<file path="src/rtl/latch_bank_reader_pkg.sv">
// Shared definitions for the latch bank reader: FSM state encoding and default geometry.
package latch_bank_reader_pkg;

    localparam int unsigned DEF_WIDTH = 8;
    localparam int unsigned DEF_DEPTH = 4;

    typedef enum logic [1:0] {
        StIdle  = 2'b00,
        StShift = 2'b01,
        StDone  = 2'b10
    } state_e;

endpackage

</file>
<file path="src/rtl/latch_bank_reader_if.sv">
// Write port, read-out request and serial output handshake of the latch bank reader.
interface latch_bank_reader_if
    import latch_bank_reader_pkg::*;
#(
    parameter int unsigned WIDTH = DEF_WIDTH,
    parameter int unsigned DEPTH = DEF_DEPTH
);
    localparam int unsigned AW = $clog2(DEPTH);

    logic             wr_en;
    logic [AW-1:0]    wr_addr;
    logic [WIDTH-1:0] wr_data;
    logic             start;
    logic [AW-1:0]    rd_addr;
    logic             sout;
    logic             sout_valid;
    logic             sout_ready;
    logic             busy;
    logic             done;

    modport master (
        output wr_en, wr_addr, wr_data, start, rd_addr, sout_ready,
        input  sout, sout_valid, busy, done
    );

    modport slave (
        input  wr_en, wr_addr, wr_data, start, rd_addr, sout_ready,
        output sout, sout_valid, busy, done
    );

endinterface

</file>
<file path="src/rtl/latch_bank_storage.sv">
// DEPTH x WIDTH flip-flop bank with one synchronous write port and one combinational read port.
module latch_bank_storage
    import latch_bank_reader_pkg::*;
#(
    parameter int unsigned WIDTH = DEF_WIDTH,
    parameter int unsigned DEPTH = DEF_DEPTH,
    localparam int unsigned AW = $clog2(DEPTH)
) (
    input  logic             clk,
    input  logic             rst,
    input  logic             i_wr_en,
    input  logic [AW-1:0]    i_wr_addr,
    input  logic [WIDTH-1:0] i_wr_data,
    input  logic [AW-1:0]    i_rd_addr,
    output logic [WIDTH-1:0] o_rd_data
);

    logic [WIDTH-1:0] r_mem [DEPTH];

    always_ff @(posedge clk) begin
        if (rst) begin
            for (int i = 0; i < DEPTH; i++) begin
                r_mem[i] <= '0;
            end
        end else if (i_wr_en) begin
            r_mem[i_wr_addr] <= i_wr_data;
        end
    end

    // Read sees the pre-edge contents, so a same-cycle write never leaks into a snapshot.
    assign o_rd_data = r_mem[i_rd_addr];

endmodule

</file>
<file path="src/rtl/latch_bank_reader.sv">
// Snapshots one storage word on start and shifts it out MSB first over a valid/ready handshake.
module latch_bank_reader
    import latch_bank_reader_pkg::*;
#(
    parameter int unsigned WIDTH = DEF_WIDTH,
    parameter int unsigned DEPTH = DEF_DEPTH
) (
    input  logic               clk,
    input  logic               rst,
    latch_bank_reader_if.slave bus
);

    localparam int unsigned   CW       = $clog2(WIDTH);
    localparam logic [CW-1:0] CNT_LAST = CW'(WIDTH - 1);

    state_e           r_state;
    logic [WIDTH-1:0] r_shift;
    logic [CW-1:0]    r_cnt;
    logic             r_sout_valid;
    logic             r_busy;
    logic             r_done;

    logic [WIDTH-1:0] w_rd_word;
    logic             w_xfer;

    latch_bank_storage #(
        .WIDTH (WIDTH),
        .DEPTH (DEPTH)
    ) u_storage (
        .clk       (clk),
        .rst       (rst),
        .i_wr_en   (bus.wr_en),
        .i_wr_addr (bus.wr_addr),
        .i_wr_data (bus.wr_data),
        .i_rd_addr (bus.rd_addr),
        .o_rd_data (w_rd_word)
    );

    assign w_xfer = r_sout_valid & bus.sout_ready;

    // The shift register is all-zero outside SHIFT, so its MSB doubles as a registered sout.
    always_ff @(posedge clk) begin
        if (rst) begin
            r_state      <= StIdle;
            r_shift      <= '0;
            r_cnt        <= '0;
            r_sout_valid <= 1'b0;
            r_busy       <= 1'b0;
            r_done       <= 1'b0;
        end else begin
            unique case (r_state)
                StIdle: begin
                    if (bus.start) begin
                        r_shift      <= w_rd_word;
                        r_cnt        <= CNT_LAST;
                        r_sout_valid <= 1'b1;
                        r_busy       <= 1'b1;
                        r_state      <= StShift;
                    end
                end
                StShift: begin
                    if (w_xfer) begin
                        if (r_cnt == '0) begin
                            r_shift      <= '0;
                            r_sout_valid <= 1'b0;
                            r_done       <= 1'b1;
                            r_state      <= StDone;
                        end else begin
                            r_shift <= {r_shift[WIDTH-2:0], 1'b0};
                            r_cnt   <= r_cnt - CW'(1);
                        end
                    end
                end
                StDone: begin
                    r_done  <= 1'b0;
                    r_busy  <= 1'b0;
                    r_state <= StIdle;
                end
                default: begin
                    r_shift      <= '0;
                    r_cnt        <= '0;
                    r_sout_valid <= 1'b0;
                    r_busy       <= 1'b0;
                    r_done       <= 1'b0;
                    r_state      <= StIdle;
                end
            endcase
        end
    end

    assign bus.sout       = r_shift[WIDTH-1];
    assign bus.sout_valid = r_sout_valid;
    assign bus.busy       = r_busy;
    assign bus.done       = r_done;

endmodule

</file>
<file path="src/flat_wrapper.sv">
// flat-port wrapper written by rule: the top's interface ports become plain ports
module latch_bank_reader_flat import latch_bank_reader_pkg::*;
#(
    parameter int unsigned WIDTH = DEF_WIDTH,
    parameter int unsigned DEPTH = DEF_DEPTH
)
  (clk, rst, bus_wr_en, bus_wr_addr, bus_wr_data, bus_start, bus_rd_addr, bus_sout_ready, bus_sout, bus_sout_valid, bus_busy, bus_done);
  latch_bank_reader_if #(.WIDTH(WIDTH), .DEPTH(DEPTH)) bus_i ();
  input  logic clk;
  input  logic rst;
  input wire logic [$bits(bus_i.wr_en)-1:0] bus_wr_en;
  input wire logic [$bits(bus_i.wr_addr)-1:0] bus_wr_addr;
  input wire logic [$bits(bus_i.wr_data)-1:0] bus_wr_data;
  input wire logic [$bits(bus_i.start)-1:0] bus_start;
  input wire logic [$bits(bus_i.rd_addr)-1:0] bus_rd_addr;
  input wire logic [$bits(bus_i.sout_ready)-1:0] bus_sout_ready;
  output wire logic [$bits(bus_i.sout)-1:0] bus_sout;
  output wire logic [$bits(bus_i.sout_valid)-1:0] bus_sout_valid;
  output wire logic [$bits(bus_i.busy)-1:0] bus_busy;
  output wire logic [$bits(bus_i.done)-1:0] bus_done;
  assign bus_i.wr_en = bus_wr_en;
  assign bus_i.wr_addr = bus_wr_addr;
  assign bus_i.wr_data = bus_wr_data;
  assign bus_i.start = bus_start;
  assign bus_i.rd_addr = bus_rd_addr;
  assign bus_i.sout_ready = bus_sout_ready;
  assign bus_sout = bus_i.sout;
  assign bus_sout_valid = bus_i.sout_valid;
  assign bus_busy = bus_i.busy;
  assign bus_done = bus_i.done;
  latch_bank_reader #(.WIDTH(WIDTH), .DEPTH(DEPTH)) u_core (.clk(clk), .rst(rst), .bus(bus_i));
endmodule
</file>
<file path="config.mk">
export PLATFORM = asap7
export DESIGN_NAME = latch_bank_reader_flat
export DESIGN_NICKNAME = d
export VERILOG_FILES = /design/src/rtl/latch_bank_reader_pkg.sv /design/src/rtl/latch_bank_reader_if.sv /design/src/rtl/latch_bank_storage.sv /design/src/rtl/latch_bank_reader.sv /design/src/flat_wrapper.sv
export SDC_FILE = /design/constraint.sdc
export NUM_CORES = 1
export LEC_CHECK = 0
export ABC_AREA = 0
export BUFFER_PORTS_ARGS = -buffer_cell BUFx2_ASAP7_75t_R
export CORE_UTILIZATION = 55
export CORNER = WC
export DETAILED_ROUTE_END_ITERATION = 12
export PLACE_DENSITY_LB_ADDON = 0.12
export SYNTH_ARGS = -nofsm -noshare
export SYNTH_HDL_FRONTEND = slang
export SYNTH_HIERARCHICAL = 1
export SYNTH_MINIMUM_KEEP_SIZE = 0
export SYNTH_SLANG_ARGS = --single-unit
</file>
<file path="constraint.sdc">
# times in ps, capacitances in fF
create_clock -name clk -period 360 [get_ports clk]
set_input_delay 72 -clock clk [delete_from_list [all_inputs] [get_ports clk]]
set_output_delay 72 -clock clk [all_outputs]
set_load 0.5 [all_outputs]
</file>
==> flow_summary.ini, run 1 <==
[timing]
fmax_mhz = 2940
worst_pin_slew_ps = 93.0
setup_viol = 0
rsz0062_at_grt = false
finalSetupTns_ps = 0
fin_crit_ps = 341
finalHoldViolations = 0
period_share_pct = 94.6
finalClockSkew_ps = 8.24
max_slew_margin_pct = 70.9
slew_violations = 0
hold_slack_ps = 33.6

[yosys]
syn_area_sq_um = 40.6
yosys_warnings = 34
synth-main-ff-cell = DFFHQNx1
synthArstFlopShare_pct = 0
synth_most_common_cell = DFFHQNx1
synth_seq_cells = 48
synth_top_cell_by_area = DFFHQNx1
synthTopCellsByCount = 48 x DFFHQNx1, 44 x INVx1, 24 x NOR2x1, 23 x AO21x2, 22 x AO21x1
yosys-top-cells-area = DFFHQNx1 34%, AO21x2 5.8%, OA211x2 5.5%
synth_cell_type_count = 35
synth_fp_nets = 341
yosysSeqAreaShare_pct = 34.4
synth.avg_cell_area_sq_um = 0.125
synth_top_area_share_pct = 34.4
synthCells = 324

[global_route]
grt_max_degree = 19
grt_use_total_pct = 8.04
grt_pass1_vias = 2538
grt_pass1_wl_um = 1170
overflow = 0

[routing]
vias = 2690
viasPerCell = 6.74
wire_per_inst_um = 1.74
totalWireLength_um = 695
first_pass_iters = 3
ant_nets = 0
drc = 0
drt_iter0_drc = 77

[die]
io_pins = 21
die_w_um = 10.6
rows = 31
core_area_sq_um = 71.4
start_util_pct = 56.9
die_area_sq_um = 112
fp.dieH_um = 10.6

[clock_tree]
clk_latency_ps = 84
clkTransAtPathRegs_ps = 65
cts-root-buf = BUFx2
cts_resized = 0
htree_levels = 2
cts_tree = done
numCtsBuffers = 5
cts_sinks = 48
cts.path.max_buffers = 2
postCtsSetupBuffers = 0
hold_buffers = 0

[placement]
dpl.hpwl_um = 529
io_buffer_count = 20
place.gp.congestion = 0.540

[cells_and_area]
fillCellCount = 434
layout-drive-gt1-share_pct = 35.9
diodes = 0
area_growth_pct = 2.87
finalNetCount = 354

[min_path]
hold_class = in -> reg

[pwr]
design_power_total_mw = 0.247
vdd_drop_max_mv = 1.52
clkPwrFrac_pct = 21.3
combPwrFrac_pct = 22.5
power_leakage_nw = 516
p_sw_mw = 0.0726
power_switching_share_pct = 29.4
power.internal_mw = 0.174
p_seq_share_pct = 56.2
p_per_area_nw_per_um2 = 5910

[status]
status = complete, no violations

[critical_path]
critPathCaptureType = register
worstPathArrival_ps = 404
startpoint_type = register
path_class = reg -> reg
cp.required_ps = 424
path_max_fanout = 10

[flow_run]
drv_cap = 0
[critical path, stage by stage, from the launching register on]
cell	delay, ps
DFFHQNx1	107
INVx1	38
AO21x2	40
BUFx2	52
AND3x1	46
AO32x1	37
[per-stage QoR]
step	setup WS [ps]	cells	instance area, sq um	util (%)
finish	19.4	399	41.8	58.5
global route	11.7	399	41.8	58.5
CTS	19.4	399	41.8	58.5
detailed placement	5.03	392	41.3	57.8
global placement	7.85	392	41.3	57.8
floorplan	15.2	324	40.6	-
[cells in the final DEF, fill, tap and decap left out, types with 3 or more instances in the layout]
cell and n:
OR2x2 16, AOI21x1 3, AND3x1 12, OR5x1 8, INVx1 44, AO32x1 8, OAI21x1 16, BUFx6f 4
AO21x2 23, DFFHQNx1 48, AND5x1 8, OA21x2 3, INVx2 4, BUFx2 36, NAND2x1 11, AO21x1 22
NOR2x1 24, OA211x2 19, OR4x1 10
[flip-flops by register name (all words and copies together) (netlist names)]
signal / count
u_core/r_shift: 8
u_core/bus.busy: 1
u_core/r_cnt: 3
u_core/u_storage/r_mem: 32
u_core/r_state: 2
u_core/bus.sout_valid: 1
u_core/bus.done: 1
[final timing paths]
path                      from           endpoint  slack, ps  cells past startpoint
max reg2reg  u_core/r_state[0]    u_core/r_cnt[1]         19                      5
max          u_core/r_state[0]    u_core/r_cnt[1]         19                      5
min                  bus_start  u_core/r_state[0]         34                      2
min reg2reg    u_core/bus.done    u_core/bus.done         78                      1
[power groups by stage]
stage,registers [mW],clock network (mW),logic [mW]
after floorplan,0.144,0,0.0559
after global placement,0.144,0,0.0553
after detailed placement,0.144,0,0.0554
after CTS,0.139,0.0531,0.0556
after global routing,0.140,0.0566,0.0585
final,0.139,0.0526,0.0557
[final cells by class]
type	count	area (sq um)	area share, %
well taps	62	1.81	4.33
repair buffers	37	3.02	7.22
flip-flops and latches	48	14.0	33.5
inverters	49	2.25	5.37
multi-input cells	196	20.2	48.4
clock inverters	2	0.146	0.349
clock buffers	5	0.365	0.872
[routing by layer]
layer	wire [um]	global-route usage, %
M2	299	18.6
M3	342	16.3
M4	38	1.89
M5	15	2.19
M6	0	0
M7	0	0
[cells by family after synthesis]
logic type / after synthesis / synth area share, %
simple gates: 99 / 23.8
xor+xnor: 1 / 0.395
compound gates: 96 / 25.6
flops: 48 / 34.4
buf+inv: 80 / 15.8
Power figures use the tool's default switching activity.
==> inputs of run 2 (changes only) <==
Settings changed: ABC_AREA 0 to 1, CORE_MARGIN from default to 2, PLACE_DENSITY from default to 0.86, PLACE_DENSITY_LB_ADDON 0.12 to default.
==> run 2 against run 1 <==
  * Largest cell class unchanged
  * Combinational power rose by 35%
  * Register-to-register slack worse by 13 ps
  * Critical endpoint is now u_core/r_shift[1]
  * Synthesized area fell by 5.8%
  * Power up 12%
  * Global-route usage is 2.6 points lower
==> flow_summary.ini, run 2 <==
[status]
status = complete, no violations

[pwr]
p_seq_share_pct = 50.4
p_sw_mw = 0.0924
power_leakage_nw = 480
power.internal_mw = 0.184
vdd_drop_max_mv = 2.45
p_per_area_nw_per_um2 = 6410
design_power_total_mw = 0.277
power_switching_share_pct = 33.4
combPwrFrac_pct = 27.1
clkPwrFrac_pct = 22.5

[placement]
pre_cts_ws_ps = 3.16
dpl.hpwl_um = 505
io_buffer_count = 20
place.gp.congestion = 0.556

[routing]
ant_nets = 0
drt_iter0_drc = 56
wire_per_inst_um = 1.76
drc = 0
viasPerCell = 6.58
wl_m3_um = 345
first_pass_iters = 4
totalWireLength_um = 668
m2Wirelength_um = 254
vias = 2499
wl_m4_um = 52

[yosys]
synth_most_common_cell = DFFHQNx1
synthCells = 284
synth_top_cell_by_area = DFFHQNx1
syn_area_sq_um = 38.3
synthArstFlopShare_pct = 0
synth_seq_cells = 48
yosysSeqAreaShare_pct = 36.6
synth_fp_nets = 301
synthTopCellsByCount = 48 x DFFHQNx1, 34 x OA21x2, 29 x INVx1, 27 x OAI21x1
synth_cell_type_count = 26
yosys-top-cells-area = DFFHQNx1 37%, OA21x2 9.1%, OAI21x1 8.2%
synth_top_area_share_pct = 36.6
yosys_warnings = 34
synth.avg_cell_area_sq_um = 0.135
synth-main-ff-cell = DFFHQNx1

[cells_and_area]
largest_reg_flops = 32
fillCellCount = 343
diodes = 0
finalNetCount = 336
layout-drive-gt1-share_pct = 37.5
final_common_cell = DFFHQNx1
area_growth_pct = 13.0
final_cell_mix = 48 x DFFHQNx1, 36 x BUFx2, 34 x OA21x2
top_register = u_core/u_storage/r_mem
reg.largest.list = u_core/u_storage/r_mem x32, u_core/r_shift x8, u_core/r_cnt x3

[critical_path]
path_class = reg -> reg
cp.required_ps = 435
worstPathArrival_ps = 428
critPathCaptureType = register
startpoint_type = register
path_max_fanout = 5

[flow_run]
drv_cap = 0

[global_route]
grt_use_total_pct = 5.47
overflow = 0
grt_pass1_wl_um = 1110
grt_pass1_vias = 2416
grt_max_degree = 17

[timing]
fin_crit_ps = 353
max_slew_margin_pct = 58.8
finalClockSkew_ps = 10.9
period_share_pct = 98.1
hold_slack_ps = 7.17
finalSetupTns_ps = 0
fmax_mhz = 2830
finalHoldViolations = 0
setup_ws_ps = 6.78
worst_pin_slew_ps = 132
slew_violations = 0
setup_viol = 0

[clock_tree]
htree_levels = 2
clkTransAtPathRegs_ps = 75
cts_sinks = 48
numCtsBuffers = 5
cts.path.max_buffers = 2
clk_latency_ps = 89
cts-root-buf = BUFx2
cts_tree = done

[die]
rows = 30
start_util_pct = 57.2
io_pins = 21
fp.dieH_um = 12.3
die_w_um = 12.3
core_area_sq_um = 66.9
die_area_sq_um = 152

[min_path]
hold_class = in -> reg
run 2: final timing paths:
check / start / endpoint / slack (ps) / depth (start not counted)
max reg2reg: u_core/r_state[1] / u_core/r_shift[1] / 7 / 7
min: bus_wr_data[2] / u_core/u_storage/r_mem[3][2] / 7 / 3
min reg2reg: u_core/u_storage/r_mem[0][5] / u_core/u_storage/r_mem[0][5] / 73 / 1
max: u_core/r_state[1] / u_core/r_shift[1] / 7 / 7
run 2: final cells by class:
class / instances / area, sq um / area share [%]
clock inverter: 2 / 0.233 / 0.540
sequential: 48 / 14.0 / 32.4
clock buffer: 6 / 0.481 / 1.11
timing repair buffer: 36 / 2.93 / 6.78
timing repair inverter: 1 / 0.0583 / 0.135
inverter: 39 / 2.00 / 4.62
multi-input combinational: 188 / 21.8 / 50.4
tap: 60 / 1.75 / 4.05
run 2: worst max-delay path, stage by stage, from the launching register on:
cell	delay, ps
DFFHQNx1	128
INVx3	28
NOR2x2	25
NAND2x2	30
BUFx3	43
NAND3x2	32
NOR2x1	34
NOR2x2	18
run 2: repair_timing:
action	in CTS	in global routing
gates cloned	2	1
pin swaps	1	2
hold buffers	0	1
setup buffers	1	1
setup endpoints to repair	8	7
hold endpoints to repair	0	1
resized for setup	3	6
run 2: cells by family (layout without fill, tap and decap cells):
| family | Yosys count | in the layout | share of synthesized area (%) |
|---|---|---|---|
| compound gates | 108 | 108 | 32.5 |
| simple gates | 78 | 80 | 22.6 |
| buf+inv | 50 | 84 | 8.35 |
| flops | 48 | 48 | 36.6 |
run 2: per-layer routing:
metal,track usage [%],share of wire (%),vias to the layer above
M1,-,-,1020
M2,11.5,38,1337
M3,11.7,52,125
M4,1.81,7.8,17
M5,1.38,2.2,0
M6,0,0,0
M7,0,0,-
run 2: power by group through the flow:
stage	Sequential [mW]	Clock [mW]	Combinational, mW
2_1_floorplan	0.145	0	0.0597
3_3_place_gp	0.145	0	0.0691
3_5_place_dp	0.145	0	0.0701
4_1_cts	0.140	0.0628	0.0729
5_1_grt	0.140	0.0665	0.0785
6_report	0.140	0.0623	0.0750
run 2: per-stage QoR:
step                      util (%)  cell area [sq um]  cells
after floorplan                  -               38.3    284
after global placement        61.8               41.4    366
after detailed placement      61.8               41.4    366
after CTS                     63.8               42.7    377
after global routing          64.6               43.2    380
final                         64.6               43.2    380
